## src/rtl/memoria_loader_pkg.sv

```systemverilog
// Shared constants, state encoding and write-port payload for the program loader.
package memoria_loader_pkg;

  localparam int unsigned ADDR_W         = 10;
  localparam int unsigned DATA_W         = 32;
  localparam int unsigned DEPTH          = 600;
  localparam int unsigned BYTE_W         = 8;
  localparam int unsigned BYTES_PER_WORD = 4;
  localparam int unsigned IDX_W          = 2;

  // Highest address the memory actually implements
  localparam logic [ADDR_W-1:0] LAST_ADDR = ADDR_W'(DEPTH - 1);

  typedef enum logic [2:0] {
    ST_IDLE   = 3'd0,
    ST_RECV   = 3'd1,
    ST_WRITE  = 3'd2,
    ST_VERIFY = 3'd3,
    ST_DONE   = 3'd4,
    ST_ERROR  = 3'd5
  } state_t;

  // One memory write beat: address plus data
  typedef struct packed {
    logic [ADDR_W-1:0] addr;
    logic [DATA_W-1:0] data;
  } mem_wr_t;

endpackage

```

## src/rtl/memoria_loader_packer.sv

```systemverilog
// Big-endian 8-to-32 packer: first byte of a word lands in bits [31:24].
module memoria_loader_packer
  import memoria_loader_pkg::*;
(
  input  logic              clk,
  input  logic              rst_n,
  input  logic              i_clear,
  input  logic              i_take,
  input  logic [BYTE_W-1:0] i_byte,
  output logic [DATA_W-1:0] o_word_c,
  output logic              o_word_full_c
);

  // Only the three earlier bytes need storage; the fourth arrives with word_full
  logic [DATA_W-BYTE_W-1:0] r_word;
  logic [IDX_W-1:0]         r_byte_idx;

  // Shift accepted bytes in and count modulo 4
  always_ff @(posedge clk or negedge rst_n) begin
    if (!rst_n) begin
      r_word     <= '0;
      r_byte_idx <= '0;
    end else if (i_clear) begin
      r_word     <= '0;
      r_byte_idx <= '0;
    end else if (i_take) begin
      r_word     <= {r_word[DATA_W-2*BYTE_W-1:0], i_byte};
      r_byte_idx <= r_byte_idx + IDX_W'(1);
    end
  end

  assign o_word_c      = {r_word, i_byte};
  assign o_word_full_c = i_take && (r_byte_idx == IDX_W'(BYTES_PER_WORD - 1));

endmodule

```

## src/rtl/memoria_loader.sv

```systemverilog
// Loads a byte-streamed program image into the instruction/data memory, with optional read-back check.
module memoria_loader
  import memoria_loader_pkg::*;
#(
  parameter bit VERIFY = 1'b1
) (
  input  logic              clk,
  input  logic              rst_n,
  input  logic              start,
  input  logic [ADDR_W-1:0] base_addr,
  input  logic [ADDR_W-1:0] length,
  input  logic [BYTE_W-1:0] byte_in,
  input  logic              byte_valid,
  output logic              byte_ready,
  input  logic [DATA_W-1:0] saida,
  output logic [DATA_W-1:0] dado,
  output logic [ADDR_W-1:0] endereco,
  output logic              write,
  output logic              busy,
  output logic              done,
  output logic              error,
  output logic [ADDR_W-1:0] words_written
);

  state_t            r_state;
  state_t            w_state_nxt;
  logic [ADDR_W-1:0] r_addr;
  logic [ADDR_W-1:0] r_remaining;
  logic [ADDR_W-1:0] r_words;
  mem_wr_t           r_wr;
  logic              r_byte_ready;
  logic              r_write;
  logic              r_busy;
  logic              r_done;
  logic              r_error;
  logic              w_take;
  logic              w_start;
  logic              w_commit;
  logic              w_full;
  logic [DATA_W-1:0] w_word;

  // A byte moves only while the registered ready is up
  assign w_take = r_byte_ready && byte_valid;

  memoria_loader_packer u_packer (
    .clk           (clk),
    .rst_n         (rst_n),
    .i_clear       (w_start),
    .i_take        (w_take),
    .i_byte        (byte_in),
    .o_word_c      (w_word),
    .o_word_full_c (w_full)
  );

  // State register
  always_ff @(posedge clk or negedge rst_n) begin
    if (!rst_n) r_state <= ST_IDLE;
    else        r_state <= w_state_nxt;
  end

  // Next-state logic; commit covers both the no-verify and verify-match exits
  always_comb begin
    w_state_nxt = r_state;
    w_start     = 1'b0;
    w_commit    = 1'b0;
    case (r_state)
      ST_IDLE, ST_DONE, ST_ERROR: begin
        if (start) begin
          w_start     = 1'b1;
          w_state_nxt = (length == '0) ? ST_DONE : ST_RECV;
        end
      end
      ST_RECV: begin
        // Overflow is caught before the write so no wrapped address reaches memory
        if (w_full) w_state_nxt = (r_addr > LAST_ADDR) ? ST_ERROR : ST_WRITE;
      end
      ST_WRITE: begin
        if (VERIFY) w_state_nxt = ST_VERIFY;
        else        w_commit    = 1'b1;
      end
      ST_VERIFY: begin
        if (saida != r_wr.data) w_state_nxt = ST_ERROR;
        else                    w_commit    = 1'b1;
      end
      default: w_state_nxt = ST_IDLE;
    endcase
    if (w_commit) w_state_nxt = (r_remaining == ADDR_W'(1)) ? ST_DONE : ST_RECV;
  end

  // Registered outputs follow the next state; address/counter bookkeeping
  always_ff @(posedge clk or negedge rst_n) begin
    if (!rst_n) begin
      r_byte_ready <= 1'b0;
      r_write      <= 1'b0;
      r_busy       <= 1'b0;
      r_done       <= 1'b0;
      r_error      <= 1'b0;
      r_addr       <= '0;
      r_remaining  <= '0;
      r_words      <= '0;
      r_wr         <= '0;
    end else begin
      r_byte_ready <= (w_state_nxt == ST_RECV);
      r_write      <= (w_state_nxt == ST_WRITE);
      r_busy       <= (w_state_nxt inside {ST_RECV, ST_WRITE, ST_VERIFY});
      r_done       <= (w_state_nxt == ST_DONE);
      r_error      <= (w_state_nxt == ST_ERROR);
      if (w_start) begin
        r_addr      <= base_addr;
        r_remaining <= length;
        r_words     <= '0;
      end
      if (w_full && (w_state_nxt == ST_WRITE)) begin
        r_wr.addr <= r_addr;
        r_wr.data <= w_word;
      end
      if (w_commit) begin
        r_words     <= r_words + ADDR_W'(1);
        r_addr      <= r_addr + ADDR_W'(1);
        r_remaining <= r_remaining - ADDR_W'(1);
      end
    end
  end

  assign byte_ready    = r_byte_ready;
  assign write         = r_write;
  assign busy          = r_busy;
  assign done          = r_done;
  assign error         = r_error;
  assign dado          = r_wr.data;
  assign endereco      = r_wr.addr;
  assign words_written = r_words;

endmodule

```

## config.mk

```make
export PLATFORM = ihp-sg13g2
export DESIGN_NAME = memoria_loader
export DESIGN_NICKNAME = d
export VERILOG_FILES = /design/src/rtl/memoria_loader_pkg.sv /design/src/rtl/memoria_loader_packer.sv /design/src/rtl/memoria_loader.sv
export SDC_FILE = /design/constraint.sdc
export NUM_CORES = 1
export LEC_CHECK = 0
export BUFFER_PORTS_ARGS = -buffer_cell sg13g2_buf_1
export CELL_PAD_IN_SITES_DETAIL_PLACEMENT = 1
export CELL_PAD_IN_SITES_GLOBAL_PLACEMENT = 1
export CORE_ASPECT_RATIO = 0.75
export CORE_UTILIZATION = 44
export CTS_CLUSTER_DIAMETER = 50
export DETAILED_ROUTE_END_ITERATION = 10
export HOLD_SLACK_MARGIN = 0.05
export PLACE_DENSITY = 0.78
export RECOVER_POWER = 50
export SETUP_SLACK_MARGIN = 0.5
export SKIP_LAST_GASP = 1
export SYNTH_ARGS = -nofsm -noshare
export SYNTH_HDL_FRONTEND = slang
export SYNTH_SLANG_ARGS = --single-unit
```

## constraint.sdc

```tcl
create_clock -name clk -period 1.8 [get_ports clk]
set_clock_uncertainty 0.05 [all_clocks]
set_input_delay 0.18 -clock clk [delete_from_list [all_inputs] [get_ports clk]]
set_output_delay 0.18 -clock clk [all_outputs]
set_load 0.01 [all_outputs]
```

## ihp-sg13g2_excerpts/config.mk

```make
# Some lines of ihp-sg13g2/config.mk
# The design's config.mk overrides what is set with ?=.
export DONT_USE_CELLS += \
sg13g2_lgcp_1 \
sg13g2_sighold \
sg13g2_slgcp_1 \
sg13g2_dfrbp_2
export CORE_MARGIN ?= 17.5
export PLACE_DENSITY ?= 0.65
export MIN_ROUTING_LAYER    ?= Metal2
export MAX_ROUTING_LAYER    ?= Metal5
```

## ihp-sg13g2_excerpts/tech.lef

```lef
# Some lines of ihp-sg13g2/lef/sg13g2_tech.lef
LAYER Metal2
  TYPE ROUTING ;
  DIRECTION VERTICAL ;
  PITCH 0.48 ;
  WIDTH 0.20 ;
END Metal2
LAYER Metal3
  TYPE ROUTING ;
  DIRECTION HORIZONTAL ;
  PITCH 0.42 ;
  WIDTH 0.20 ;
END Metal3
LAYER Metal4
  TYPE ROUTING ;
  DIRECTION VERTICAL ;
  PITCH 0.48 ;
  WIDTH 0.20 ;
END Metal4
LAYER Metal5
  TYPE ROUTING ;
  DIRECTION HORIZONTAL ;
  PITCH 0.42 ;
  WIDTH 0.20 ;
END Metal5
# Some lines of ihp-sg13g2/lef/sg13g2_stdcell.lef
SITE CoreSite
  CLASS CORE ;
  SIZE 0.48 BY 3.78 ;
END CoreSite
```

## ihp-sg13g2_excerpts/setRC.tcl

```tcl
# Some lines of ihp-sg13g2/setRC.tcl
# kohm/um and pF/um, for estimates until the routed wires are extracted.
set_layer_rc -layer Metal2 -resistance 2.53519E-03 -capacitance 1.69121E-04
set_layer_rc -layer Metal3 -resistance 1.54329E-03 -capacitance 1.82832E-04
set_layer_rc -layer Metal4 -resistance 6.31424E-04 -capacitance 1.66454E-04
set_layer_rc -layer Metal5 -resistance 6.84051E-04 -capacitance 8.57431E-05
set_wire_rc -signal -resistance 2.07259E-03 -capacitance 1.73072E-04
set_wire_rc -clock -resistance 2.48603E-03 -capacitance 1.44812E-04
```

## ihp-sg13g2_excerpts/cells.lib

```liberty
/* Parts of the Liberty data used for synthesis and timing (excerpt, values as in the source). It
   holds, for a selection of cell families, the type with the most total area after synthesis (run
   1). Some cells of the worst setup path after synthesis (run 1) are included. Delay tables are
   given for some arcs of that path. Where several tables fit an arc's edges, the slowest sets its
   delay; tables that set no delay on this path are left out. Everything else is left out. */
/* ihp-sg13g2/lib/sg13g2_stdcell_typ_1p20V_25C.lib */
library (sg13g2_stdcell_typ_1p20V_25C) {
  delay_model : table_lookup;
  capacitive_load_unit (1,pf);
  leakage_power_unit : "1pW";
  time_unit : "1ns";
  voltage_unit : "1V";
  input_threshold_pct_fall : 50;
  input_threshold_pct_rise : 50;
  nom_temperature : 25;
  nom_voltage : 1.2;
  output_threshold_pct_fall : 50;
  output_threshold_pct_rise : 50;
  slew_lower_threshold_pct_fall : 20;
  slew_lower_threshold_pct_rise : 20;
  slew_upper_threshold_pct_fall : 80;
  slew_upper_threshold_pct_rise : 80;
  operating_conditions (sg13g2_stdcell_typ_1p20V_25C) {
    process : 1;
    temperature : 25;
    voltage : 1.2;
  }
  lu_table_template (TIMING_DELAY_7x7ds1) {
    variable_1 : input_net_transition;
    variable_2 : total_output_net_capacitance;
  }
  cell (sg13g2_a21oi_1) {
    area : 9.072;
    cell_leakage_power : 114.477;
    pin (Y) {
      direction : "output";
      function : "!((A1*A2)+B1)";
    }
    pin (A1) {
      direction : "input";
      capacitance : 0.00301392;
      rise_capacitance : 0.00298592;
      fall_capacitance : 0.00304192;
    }
    pin (A2) {
      direction : "input";
      capacitance : 0.00304949;
      rise_capacitance : 0.00309582;
      fall_capacitance : 0.00300316;
    }
    pin (B1) {
      direction : "input";
      capacitance : 0.00287829;
      rise_capacitance : 0.0029488;
      fall_capacitance : 0.00280779;
    }
  }
  cell (sg13g2_dfrbpq_1) {
    area : 48.9888;
    cell_leakage_power : 510.516;
    pin (Q) {
      direction : "output";
      function : "IQ";
    }
    pin (CLK) {
      direction : "input";
      capacitance : 0.00276968;
      rise_capacitance : 0.00296935;
      fall_capacitance : 0.00253673;
    }
    pin (D) {
      direction : "input";
      capacitance : 0.00141962;
      rise_capacitance : 0.00140953;
      fall_capacitance : 0.00142972;
    }
    pin (RESET_B) {
      direction : "input";
      capacitance : 0.00508666;
      rise_capacitance : 0.00509659;
      fall_capacitance : 0.00507838;
    }
    ff (IQ,IQN) {
      clear : "RESET_B'";
      clocked_on : "CLK";
      next_state : "D";
    }
  }
  cell (sg13g2_mux2_1) {
    area : 18.144;
    cell_leakage_power : 246.339;
    pin (X) {
      direction : "output";
      function : "(!S*A0)+(S*A1)";
    }
    pin (A0) {
      direction : "input";
      capacitance : 0.00278055;
      rise_capacitance : 0.00282301;
      fall_capacitance : 0.00273808;
    }
    pin (A1) {
      direction : "input";
      capacitance : 0.00288461;
      rise_capacitance : 0.0029269;
      fall_capacitance : 0.00284232;
    }
    pin (S) {
      direction : "input";
      capacitance : 0.00505031;
      rise_capacitance : 0.00509659;
      fall_capacitance : 0.00500403;
    }
  }
  cell (sg13g2_nand2_1) {
    area : 7.2576;
    cell_leakage_power : 81.2456;
    pin (Y) {
      direction : "output";
      function : "!(A*B)";
    }
    pin (A) {
      direction : "input";
      capacitance : 0.00288593;
      rise_capacitance : 0.00292764;
      fall_capacitance : 0.00284422;
    }
    pin (B) {
      direction : "input";
      capacitance : 0.00297812;
      rise_capacitance : 0.00309603;
      fall_capacitance : 0.0028602;
    }
  }
  cell (sg13g2_nand3_1) {
    area : 9.072;
    pin (Y) {
      direction : "output";
      function : "!(A*B*C)";
      timing () {
        related_pin : "C";
        timing_sense : negative_unate;
        timing_type : combinational;
        cell_fall (TIMING_DELAY_7x7ds1) {
          index_1 ("0.0186, 0.0966, 0.174, 0.3294, 0.6408, 1.263, 2.5074");
          index_2 ("0.001, 0.0234, 0.039, 0.0648, 0.108, 0.18, 0.3");
          values ( \
            "0.0571511, 0.192513, 0.285443, 0.439264, 0.696317, 1.12471, 1.839", \
            "0.0828929, 0.223763, 0.317191, 0.471129, 0.728545, 1.15743, 1.87152", \
            "0.099889, 0.250183, 0.344842, 0.499122, 0.756678, 1.18554, 1.8998", \
            "0.123249, 0.295429, 0.395541, 0.55316, 0.811579, 1.24064, 1.95658", \
            "0.153729, 0.37037, 0.482429, 0.65214, 0.919915, 1.35218, 2.06685", \
            "0.191117, 0.4857, 0.621321, 0.817591, 1.11162, 1.56554, 2.29138", \
            "0.248953, 0.650458, 0.832689, 1.07665, 1.42319, 1.93123, 2.70611" \
          );
        }
      }
    }
    pin (A) {
      direction : "input";
      capacitance : 0.00287977;
      rise_capacitance : 0.00291574;
      fall_capacitance : 0.0028438;
    }
    pin (B) {
      direction : "input";
      capacitance : 0.00300949;
      rise_capacitance : 0.00311491;
      fall_capacitance : 0.00290407;
    }
    pin (C) {
      direction : "input";
      capacitance : 0.00297917;
      rise_capacitance : 0.00310025;
      fall_capacitance : 0.00285809;
    }
  }
  cell (sg13g2_xnor2_1) {
    area : 14.5152;
    cell_leakage_power : 194.767;
    pin (Y) {
      direction : "output";
      function : "!(A^B)";
      timing () {
        related_pin : "B";
        timing_sense : positive_unate;
        timing_type : combinational;
        when : "A";
        cell_rise (TIMING_DELAY_7x7ds1) {
          index_1 ("0.0186, 0.0966, 0.174, 0.3294, 0.6408, 1.263, 2.5074");
          index_2 ("0.001, 0.0234, 0.039, 0.0648, 0.108, 0.18, 0.3");
          values ( \
            "0.0680719, 0.134896, 0.177704, 0.248856, 0.36832, 0.567506, 0.899342", \
            "0.100331, 0.168662, 0.211868, 0.283028, 0.402285, 0.601294, 0.933372", \
            "0.121679, 0.190904, 0.234317, 0.305513, 0.424818, 0.623668, 0.955764", \
            "0.151833, 0.223555, 0.266759, 0.337825, 0.457747, 0.656362, 0.988317", \
            "0.193827, 0.272249, 0.315637, 0.386263, 0.505466, 0.704191, 1.03646", \
            "0.248798, 0.339586, 0.384086, 0.45566, 0.573466, 0.77121, 1.1025", \
            "0.320612, 0.432492, 0.480335, 0.552726, 0.672576, 0.87284, 1.20327" \
          );
        }
      }
    }
    pin (A) {
      direction : "input";
      capacitance : 0.00562179;
      rise_capacitance : 0.00565498;
      fall_capacitance : 0.0055886;
    }
    pin (B) {
      direction : "input";
      capacitance : 0.00508831;
      rise_capacitance : 0.00510961;
      fall_capacitance : 0.00506701;
    }
  }
}
```

# == After elaboration in Yosys (flattened, before gate mapping) ==
# Cells that the tools add are included.
# word_totals
reg_bits,106
output_inout_bits,57
input_bits,64
wordCells,62
# op_classes
n_eq_ne,13
n_reduce_logical,9
magnitude_cmp,1
n_addsub,4
mux,22
# op_table
operator,count
$mux W10,6
$mux W24,2
$ne A32 B32 Y1,1
$mux W3,7
$add A10 B1 Y10 const B,2
$eq A3 B2 Y1 const B,4
$eq A3 B3 Y1 const B,4
$pmux W3 S4,1
$eq A10 B1 Y1 const B,1
$gt A10 B10 Y1 const B,1
$logic_not A10 Y1,1
$sub A10 B1 Y10 const B,1
$eq A3 B1 Y1 const B,2
$mux W1,4
$mux W2,2
$reduce_bool A2 Y1,2
$logic_and A1 B1 Y1,3
$logic_not A3 Y1,1
$reduce_bool A3 Y1,1
$reduce_or A3 Y1,1
$add A2 B1 Y2 const B,1
$eq A2 B2 Y1 const B,1

# == Logic depth before layout (Yosys ltp) ==
# Gate-level depths: netlist (run 1).
# depth
depth_word,7
ltp_mapped,10
depth_no_buf,7

# == Hierarchy ==
# From an unflattened synthesis (run 1), not the netlist that was laid out.
# hier_totals
hier_cells,514
area_unflattened_um2,9938.8
# modules_own_cells
module,seq_area_each_um2,cells_per_inst,area_each_um2,n_inst
memoria_loader,3919.1,392,7514.7,1
memoria_loader_packer,1273.7,122,2424.0,1

# == Worst setup path before layout (run 1) ==
# No wires, ideal clock.
# synth_timing
path_kind,flip-flop to flip-flop
startpoint,"register r_wr, in the netlist dado[23]"
endpoint,register r_addr[9]
slack_ps,430
setup_time_ps,138
arrival_time_ps,1182
path_stages_with_launch,8
n_path_buf,1
synth_period_minus_slack_ps,1370
required_ps,1612
cell_sequence,dfrbpq_1 -> xnor2_1 -> nand4_1 -> nor4_2 -> nand3_1 -> buf_4 -> or3_1 -> a221oi_1
# synth_via
elab_chain_cells,4
elab_cells_between_ends,5
cone_classes,eq/ne (1); mux (3); reduce/logical (1)
# synth_rtl
item,line,text
"start, declared",memoria_loader.sv:30,mem_wr_t r_wr;
$ne A32 B32 Y1 *,memoria_loader.sv:82,if (saida != r_wr.data) w_state_nxt = ST_ERROR;
$mux W1 *,memoria_loader.sv:82,
$mux W1 *,memoria_loader.sv:66,case (r_state)
$mux W10 / $reduce_bool A2 Y1 (equally long branches),-,
"end signal, assigned",memoria_loader.sv:109,r_addr <= base_addr;
"end signal, assigned",memoria_loader.sv:119,r_addr <= r_addr + ADDR_W'(1);
"end, declared",memoria_loader.sv:27,logic [ADDR_W-1:0] r_addr;
# Mark *: on every way between the ends. The rest lies on a longest branch, timed or not.
# A chain may end at the register's enable or synchronous reset.

# == Final worst setup path (run 1) ==
# layout_timing
startpoint,"register r_wr, in the netlist dado[11]"
endpoint,register r_busy (netlist: busy)
# layout_via
elab_chain_cells,6
elab_cells_between_ends,10
cone_classes,eq/ne (4); mux (5); reduce/logical (1)
# layout_rtl
item,line,text
$ne A32 B32 Y1 *,memoria_loader.sv:82,
$mux W3 / $mux W1 (equally long branches),memoria_loader.sv:82,
$pmux W3 S4 / $mux W1 (equally long branches),memoria_loader.sv:66,
$mux W3 *,memoria_loader.sv:87,if (w_commit) w_state_nxt = (r_remaining == ADDR_W'(1)) ? ST_DONE : ST_RECV;
$eq A3 B1 Y1 / $eq A3 B2 Y1 (equally long branches),memoria_loader.sv:105,"r_busy <= (w_state_nxt inside {ST_RECV, ST_WRITE, ST_VERIFY});"
$reduce_bool A3 Y1 *,memoria_loader.sv:105,
"end signal, assigned",memoria_loader.sv:105,
"end, declared",memoria_loader.sv:33,logic r_busy;
# Marks and branches as above.

# == The excerpt's cells in the synthesized netlist (run 1) ==
# synth_cells_by_type
lib_cell,count,total_area_um2
dfrbpq_1,106,5192.8
mux2_1,47,852.8
nand2_1,82,595.1
xnor2_1,33,479.0
a21oi_1,42,381.0
nand3_1,13,117.9
other types (26),204,2039.2
all cells,527,9657.8

# == Slew, load and delay along the worst setup path after synthesis (run 1) ==
# No wires, ideal clock.
# synth_path_start
path_kind,flip-flop to flip-flop
launch_clk_at_ns,0.0000
# synth_arcs
lib_cell,pins,edges,input_transition_ns,load_cap_pF,arc_delay_ns,out_arrival_ns
dfrbpq_1,CLK to Q,rise to rise,0.0000,0.0179,0.1966,0.1966
xnor2_1,B to Y,rise to rise,0.0822,0.0031,0.1008,0.2974
nand4_1,D to Y,rise to fall,0.0662,0.0089,0.1622,0.4595
nor4_2,A to Y,fall to rise,0.1376,0.0093,0.1958,0.6553
nand3_1,C to Y,rise to fall,0.1503,0.0071,0.1348,0.7901
buf_4,A to X,fall to fall,0.0988,0.0425,0.1298,0.9199
or3_1,B to X,fall to fall,0.0485,0.0030,0.1455,1.0653
a221oi_1,B2 to Y,fall to rise,0.0351,0.0014,0.1171,1.1825
# synth_capture
arrival_time_ns,1.1825
required_ns,1.6120
slack_ns,0.4295

==> results of run 1 <==
## registers in the layout (all words and copies together) (netlist names)
signal               cells
done                     1
r_remaining             10
write                    1
u_packer.r_byte_idx      2
u_packer.r_word         24
r_addr                  10
busy                     1
words_written           10
dado                    32
r_state                  3
error                    1
byte_ready               1
endereco                10
## stage by stage
stage	power [mW]	cells
global placement	6.81	674
global route	9.75	767
CTS	9.24	756
floorplan	6.11	527
detailed placement	6.92	674
finish	9.34	767
## cells by family (layout without fill, tap and decap cells)
kind of cell | Yosys count | in the layout | synth area share, %
buf+inv | 52 | 292 | 4.85
xor+xnor | 35 | 35 | 5.26
flops | 106 | 106 | 53.8
simple gates | 196 | 196 | 17.8
mux | 47 | 47 | 8.83
compound gates | 91 | 91 | 9.47
## worst min-delay path, stage by stage
cell and delay (ns):
buf_1 0.07, a22oi_1 0.07, nand2b_1 0.04
## layout by cell type, fill, tap and decap left out, types with 14 or more instances in the layout
cell type      instances
buf_16                20
buf_2                 14
nand2b_1              19
dfrbpq_2              14
buf_1                201
inv_1                 21
a21o_1                14
dfrbpq_1              92
dlygate4sd3_1         15
o21ai_1               24
nand2_1               81
mux2_1                47
xnor2_1               33
nand4_1               17
a21oi_1               30
## layout make-up
type | count | share of cell area (%)
clock inverter | 6 | 0.259
multi-input combinational | 369 | 32.7
clock buffer | 26 | 6.47
sequential | 106 | 41.4
timing repair buffer | 242 | 18.3
inverter | 18 | 0.821
## timing repair
action | in CTS | in global routing
hold endpoints to repair | 21 | 1
setup endpoints to repair | 85 | 99
gates resized for setup | 56 | 31
pin swaps | 29 | 12
hold buffers | 14 | 1
setup buffers | 36 | 10
## how the worst max path moves through the flow
stage                         start             end  cells after the start
after detailed placement  saida[29]  r_remaining[5]                     10
after global routing        dado[7]       r_addr[9]                      8
final                      dado[11]            busy                      8
after global placement    saida[29]  r_remaining[7]                     10
after floorplan            dado[12]       r_addr[9]                      7
after CTS                   dado[7]  r_remaining[6]                      8
## cell usage after synthesis
library cell and count:
a21o_1 14, a21oi_1 42, a221oi_1 5, a22oi_1 6
and2_1 10, and4_1 2, buf_1 15, buf_2 8
buf_4 8, buf_8 3, dfrbpq_1 106, inv_1 17
inv_2 1, mux2_1 47, nand2_1 82, nand2_2 1
nand2b_1 19, nand3_1 13, nand4_1 17, nor2_1 15
nor2_2 1, nor2b_1 3, nor2b_2 1, nor3_1 9
nor4_1 3, nor4_2 3, o21ai_1 24, or2_1 11
or3_1 3, or4_1 3, xnor2_1 33, xor2_1 2
## metal layers
metal   share of wire [%]  vias to the layer above
Metal1                  -                     2364
Metal2                 55                     2250
Metal3                 42                      118
Metal4                2.5                        4
Metal5               0.12                        -
## power groups by stage
stage / Clock, mW / Sequential (mW) / Combinational [mW]
detailed placement: 0 / 5.04 / 1.88
floorplan: 0 / 4.93 / 1.18
finish: 2.13 / 5.01 / 2.20
global route: 2.23 / 5.10 / 2.42
global placement: 0 / 5.00 / 1.82
CTS: 2.14 / 5.01 / 2.08
==> results.yml, run 1 <==
run_status:
  outcome: "complete, but fails checks"
  violations: "fanout limit"
power_and_ir_drop:
  intPower_mw: 6.91
  p_leak_nw: 550
  power_switching_mw: 2.43
  power_frac_seq_pct: 53.7
  ir_drop_uv: 14800
  power.density_nw_per_um2: 742
  power_frac_clock_pct: 22.8
  sw_frac_of_total_pct: 26.0
  combPwrFrac_pct: 23.5
global_routing:
  grt_antenna_before_repair: 0
  grt_pass1_vias: 5115
  grt_max_degree: 17
  metal3_usage_pct: 14.3
  use_metal2_pct: 25.3
  grt-busiest-layer: "Metal2"
  grt_pass1_wl_um: 36600
  grt_overflow: 0
  grt_usage_pct: 9.60
  gr-usage-metal4_pct: 0.0804
clock_network:
  cts_sinks: 106
  clk_path_buf_depth: 2
  cts_root_buf: "buf_8"
  cts_tree: "built"
  clock_latency_ns: 0.30
  cts_buffers: 17
  cts.clk_slew.worst_paths_ns: 0.03
  cts_max_level: 4
routing:
  vias: 4736
  wire_per_inst_um: 31.5
  metal4_wirelength_um: 608
  wl_metal2_um: 13300
  vias_per_cell: 6.17
  final_antenna_net_count: 0
  drc_errors: 0
  finalWirelength_um: 24200
  dr_wl_metal3_um: 10200
  drtPass1Iterations: 4
  drt_iter0_markers: 255
timing:
  setup_slack_ns: 0.163
  max_slew_margin_pct: 88.0
  hold_viol: 0
  fin_crit_ns: 1.64
  tightest_slew_ns: 0.302
  finalSetupViolations: 0
  drv_fanout: 1
  fin_hold_ws_ns: 0.0649
  setup_tns_ns: 0
  rsz0062_at_grt: "true"
  period_share_pct: 90.9
  fmax_mhz: 611
  drv_slew: 0
worst_hold_path:
  hold-path-endpoint: "r_addr[6]"
  hold_class: "input port to register"
  hold_depth: 3
  holdCritStartpoint: "base_addr[6]"
worst_setup_path:
  critPathArrivalTime_ns: 1.76
  cp.required_ns: 1.93
  crit_chain: "xnor2_1 > nand4_1 > nor4_2 > buf_1 > nand4_1 > o21ai_1 > buf_2 > o21ai_1"
  start_kind: "register"
  r2r-end: "busy"
  critical_path.max_fanout: 4
  setup.worst_path.class: "register to register"
  cpPeakStageDelay_ns: 0.26
  cp-end-kind: "register"
  critPathBufInv: 2
  rrSetupSlack_ns: 0.16
  r2r-start: "dado[11]"
  cpLargestDelayFamily: "simple AND/OR/NAND/NOR gates"
  rr_worst_depth: 8
  crit_path_top_delay_cell: "nor4_2"
die:
  die_w_um: 206
  io_pins: 121
  fp.dieH_um: 163
  placementRows: 33
  initial_core_util_pct: 45.4
  core_um2: 21300
  well_tap_count: 0
  die-area_um2: 33700
finish:
  drive_gt1_share_pct: 13.2
  final_cell_area_um2: 12600
  diodes: 0
  fill_cells: 1357
  area_growth_pct: 30.4
  ff_latch_area_um2: 5220
  layout.nets: 818
  multi_input_area_um2: 4120
  fin_util_pct: 59.2
yosys:
  syn-cell-area_um2: 9660
  synth_area_leaders: "dfrbpq_1 (54%), mux2_1 (8.8%), nand2_1 (6.2%)"
  yosysWarnings: 1
  yosysTopAreaCellShare_pct: 53.8
  synth_cells: 527
  yosysSeqAreaShare_pct: 53.8
  syn_area_per_cell_um2: 18.3
  synth_seq_cells: 106
  syn-num-nets: 591
  synth_top_area_cell: "dfrbpq_1"
  synth_cell_type_count: 32
placement:
  gp_congestion: 0.536
  pre_cts_ws_ns: -0.0894
  dpl.hpwl_um: 17300
  dpl_cell_area_um2: 10700
  io_buffers: 120
job:
  drv_cap: 0
(Power assumes the default switching activity.)
==> inputs of run 2 (changes only) <==
- SETUP_SLACK_MARGIN: 0.5 -> not set
==> run 2 against run 1 <==
The flow still finishes with violations (fanout limit). Critical endpoint is now r_state[0]. Setup slack got worse by 0.034 ns. Highest routed layer is now Metal4. Sequential power decreased by 0.8%. Die area unchanged. Critical path type unchanged. Critical path depth unchanged.
==> results.yml, run 2 (same netlist as run 1, synthesis figures left out) <==
job:
  drv_cap: 0
worst_setup_path:
  critical_path.max_fanout: 4
  cpPeakStageDelay_ns: 0.27
  startpoint: "dado[28]"
  crit_chain: "xnor2_1 > nand4_1 > nor4_2 > buf_1 > nand4_1 > o21ai_1 > buf_1 > inv_1"
  setup.worst_path.class: "register to register"
  rrSetupSlack_ns: 0.13
  rr_worst_depth: 8
  crit_path_top_delay_cell: "nor4_2"
  critPathBufInv: 3
  r2r-end: "r_state[0]"
  cp-end-kind: "register"
  r2r-start: "dado[28]"
  cpLargestDelayFamily: "simple AND/OR/NAND/NOR gates"
  crit_cells: 8
  start_kind: "register"
  endpoint: "r_state[0]"
  critPathArrivalTime_ns: 1.80
  cp.required_ns: 1.93
timing:
  setup_slack_ns: 0.130
  max_slew_margin_pct: 84.6
  finalSetupViolations: 0
  tightest_slew_ns: 0.385
  period_share_pct: 92.8
  hold_viol: 0
  fin_hold_ws_ns: 0.0662
  drv_slew: 0
  drv_fanout: 1
  fin_crit_ns: 1.67
  fmax_mhz: 599
routing:
  wl_metal2_um: 11900
  drtPass1Iterations: 4
  wire_per_inst_um: 30.3
  vias_per_cell: 6.09
  dr_wl_metal3_um: 9810
  drc_errors: 0
  vias: 4419
  metal4_wirelength_um: 309
  final_antenna_net_count: 0
  drt_iter0_markers: 203
  finalWirelength_um: 22000
placement:
  io_buffers: 120
  dpl_cell_area_um2: 10700
  dpl.hpwl_um: 17200
  pre_cts_ws_ns: 0.0538
  gp_congestion: 0.537
clock_network:
  cts_buffers: 17
  clock_latency_ns: 0.29
  cts_root_buf: "buf_8"
  cts_tree: "built"
  clk_path_buf_depth: 2
  cts_sinks: 106
  cts.clk_slew.worst_paths_ns: 0.03
  cts_max_level: 4
finish:
  mostFrequentLayoutCell: "buf_1"
  largest_register_ffs: 32
  layout.nets: 786
  area_growth_pct: 22.4
  drive_gt1_share_pct: 5.51
  fin_util_pct: 55.6
  final_cell_area_um2: 11800
  diodes: 0
  final_cell_mix: "buf_1 (179), dfrbpq_1 (105), nand2_1 (82), mux2_1 (47), a21oi_1 (42)"
worst_hold_path:
  hold_depth: 3
  hold_class: "input port to register"
power_and_ir_drop:
  intPower_mw: 6.70
  p_leak_nw: 594
  combPwrFrac_pct: 21.6
  sw_frac_of_total_pct: 24.8
  power_frac_seq_pct: 55.7
  power.density_nw_per_um2: 754
  power_switching_mw: 2.21
  power_frac_clock_pct: 22.6
  ir_drop_uv: 15500
  p_total_mw: 8.92
die:
  well_tap_count: 0
  core_um2: 21300
  die_w_um: 206
  fp.dieH_um: 163
  placementRows: 33
  initial_core_util_pct: 45.4
  die-area_um2: 33700
  io_pins: 121
global_routing:
  grt_antenna_before_repair: 0
  grt_max_degree: 17
  grt_overflow: 0
  grt_usage_pct: 8.96
  grt_pass1_vias: 4885
  grt_pass1_wl_um: 34300
run_status:
  violations: "fanout limit"
  outcome: "complete, but fails checks"
[run 2: metrics by stage]
stage,std cells,TNS (ns)
after floorplan,527,0
after global placement,680,0
after detailed placement,680,0
after CTS,719,0
after global routing,726,-0.000182
final,726,0
[run 2: metal layers]
metal	share of wire, %	GRT usage, %
Metal2	54	22.1
Metal3	45	14.4
Metal4	1.4	0.134
Metal5	0	0
[run 2: power by group through the flow]
stage / combinational (mW) / clock, mW / sequential, mW
6_report: 1.93 / 2.02 / 4.97
5_1_grt: 2.16 / 2.13 / 5.07
4_1_cts: 1.93 / 2.05 / 4.98
3_5_place_dp: 1.89 / 0 / 5.00
3_3_place_gp: 1.82 / 0 / 4.97
2_1_floorplan: 1.18 / 0 / 4.90
[run 2: worst reg2reg max path, stage by stage (launching register included)]
cell and delay [ns]:
dfrbpq_1 0.21, xnor2_1 0.14, nand4_1 0.18, nor4_2 0.27, buf_1 0.14, nand4_1 0.20, o21ai_1 0.23, buf_1 0.12
inv_1 0.03
[run 2: area by class of cell]
cell class,instances,area (um^2)
inverter,18,99.8
clock buffer,17,749
timing repair buffer,210,1750
sequential,106,5190
fill,1386,9430
multi-input combinational,369,4000
clock inverter,6,32.7
[run 2: worst min-delay path by stage]
stage / startpoint / endpoint / slack, ns
after floorplan: rst_n / busy / 0.23
after global placement: endereco[4] / endereco[4] / 0.22
after detailed placement: endereco[1] / endereco[1] / 0.23
after CTS: base_addr[0] / r_addr[0] / 0.06
after global routing: base_addr[6] / r_addr[6] / 0.06
final: base_addr[6] / r_addr[6] / 0.07
[run 2: repair_timing]
| action | CTS | global route |
|---|---|---|
| gates resized for setup | 0 | 2 |
| setup endpoints to repair | 0 | 13 |
| hold buffers | 16 | 0 |
| setup buffers | 0 | 7 |
| endpoints found under the hold margin | 24 | 0 |
==> inputs of run 3 (changes only) <==
- CORE_MARGIN: not set -> 35
- SETUP_SLACK_MARGIN: not set -> 0.2
==> run 3 against run 2 <==
Hold slack lost 0.00058 ns. Power up 1.6%. Critical endpoint is now r_addr[4]. The flow still finishes with violations (fanout limit). Cell count increased by 1.8%. Critical path depth increased by 1. Combinational power rose by 6%. Sequential power about the same. Maximum frequency is 6.7% higher. Highest routed layer unchanged. Die area rose by 42%.
==> results.yml, run 3 (same netlist as run 1, synthesis figures left out) <==
worst_hold_path:
  hold_depth: 3
  hold_class: "input port to register"
clock_network:
  cts.clk_slew.worst_paths_ns: 0.03
  clk_path_buf_depth: 2
  cts_tree: "built"
  cts_buffers: 17
  clock_latency_ns: 0.30
  cts_root_buf: "buf_8"
  cts_max_level: 4
  cts_sinks: 106
finish:
  final_cells: 739
  fill_cells: 1389
  drive_gt1_share_pct: 7.44
  area_growth_pct: 24.6
  fin_util_pct: 56.5
  multi_input_area_um2: 4010
  largest_register_ffs: 32
  final_cell_area_um2: 12000
  mostFrequentLayoutCell: "buf_1"
  layout.nets: 799
  diodes: 0
  final_cell_mix: "buf_1 (179), dfrbpq_1 (103), nand2_1 (82), mux2_1 (47), a21oi_1 (41)"
  ff_latch_area_um2: 5200
die:
  fp.dieH_um: 198
  io_pins: 121
  die-area_um2: 47800
  die_w_um: 241
  well_tap_count: 0
  initial_core_util_pct: 45.3
  core_um2: 21300
  placementRows: 33
power_and_ir_drop:
  p_total_mw: 9.06
  power.density_nw_per_um2: 753
  ir_drop_uv: 10900
  p_leak_nw: 585
routing:
  final_antenna_net_count: 0
  wire_per_inst_um: 33.6
  vias_per_cell: 6.08
  drc_errors: 0
  vias: 4493
  drtPass1Iterations: 4
  drt_iter0_markers: 198
  finalWirelength_um: 24800
timing:
  drv_fanout: 1
  finalSetupViolations: 0
  tightest_slew_ns: 0.354
  setup_slack_ns: 0.234
  fmax_mhz: 639
  setup_tns_ns: 0
  drv_slew: 0
  fin_crit_ns: 1.57
  fin_hold_ws_ns: 0.0656
  rsz0062_at_grt: "true"
  max_slew_margin_pct: 85.9
  hold_viol: 0
  period_share_pct: 87.0
placement:
  dpl.hpwl_um: 19600
  pre_cts_ws_ns: 0.109
  io_buffers: 120
  dp.cells: 681
  gp_congestion: 0.532
  dpl_cell_area_um2: 10800
worst_setup_path:
  crit_chain: "xnor2_1 > nand4_1 > nor4_2 > buf_2 > nand3_1 > buf_4 > buf_8 > mux2_1 > a221oi_1"
  critical_path.max_fanout: 5
  cp.required_ns: 1.90
  setup.worst_path.class: "register to register"
  crit_path_top_delay_cell: "dfrbpq_1"
  rr_worst_depth: 9
  cpPeakStageDelay_ns: 0.22
  start_kind: "register"
  critPathArrivalTime_ns: 1.66
  cp-end-kind: "register"
global_routing:
  grt_pass1_vias: 4961
  grt_pass1_wl_um: 37000
  grt_overflow: 0
  grt_usage_pct: 6.83
  grt_max_degree: 17
  grt_antenna_before_repair: 0
run_status:
  violations: "fanout limit"
  outcome: "complete, but fails checks"
job:
  drv_cap: 0
==> run 3: report_power, final <==
part	switching [mW]	internal (mW)	total (mW)
Sequential	0.531	4.46	4.99
Combinational	1.09	0.947	2.04
Clock	0.685	1.34	2.03
Total	2.31	6.75	9.06
==> run 3: final cells by class <==
cell class                 count  share of cell area, %
clock buffer                  17                   6.23
clock inverter                 6                  0.271
inverter                      18                  0.829
multi-input combinational    369                   33.3
sequential                   106                   43.2
timing repair buffer         223                   16.1
==> run 3: per-layer routing <==
metal	track usage (%)	routed length, um	up-vias	part of all wire (%)
Metal5	0	0	-	0
Metal4	0	170	0	0.69
Metal3	10.8	10800	43	44
Metal2	17.2	13800	2132	56
Metal1	-	-	2318	-
==> run 3: worst max-delay path: cells and delay by family, from the launching register on <==
| family | cells | cell delay [ns] |
|---|---|---|
| AND/OR/NAND/NOR | 3 | 0.44 |
| buffers and inverters | 3 | 0.33 |
| AO/OA/AOI/OAI | 1 | 0.14 |
| multiplexers | 1 | 0.12 |
| XOR/XNOR | 1 | 0.11 |
| flip-flops | 1 | 0.22 |
==> run 3: worst paths after layout <==
check	startpoint	end	slack (ns)
max in group asynchronous	rst_n	u_packer.r_word[12]	0.95
hold reg to reg	endereco[6]	endereco[6]	0.24
hold / removal	base_addr[8]	r_addr[8]	0.07
min in group asynchronous	rst_n	r_remaining[9]	0.27
setup / recovery	dado[17]	r_addr[4]	0.23
setup reg to reg	dado[17]	r_addr[4]	0.23
==> run 3: timing repair <==
item	in CTS	in global routing
setup buffers	5	11
endpoints found under the setup margin	29	55
pin swaps	10	28
hold buffers	19	0
resized for setup	2	16
endpoints found under the hold margin	26	0
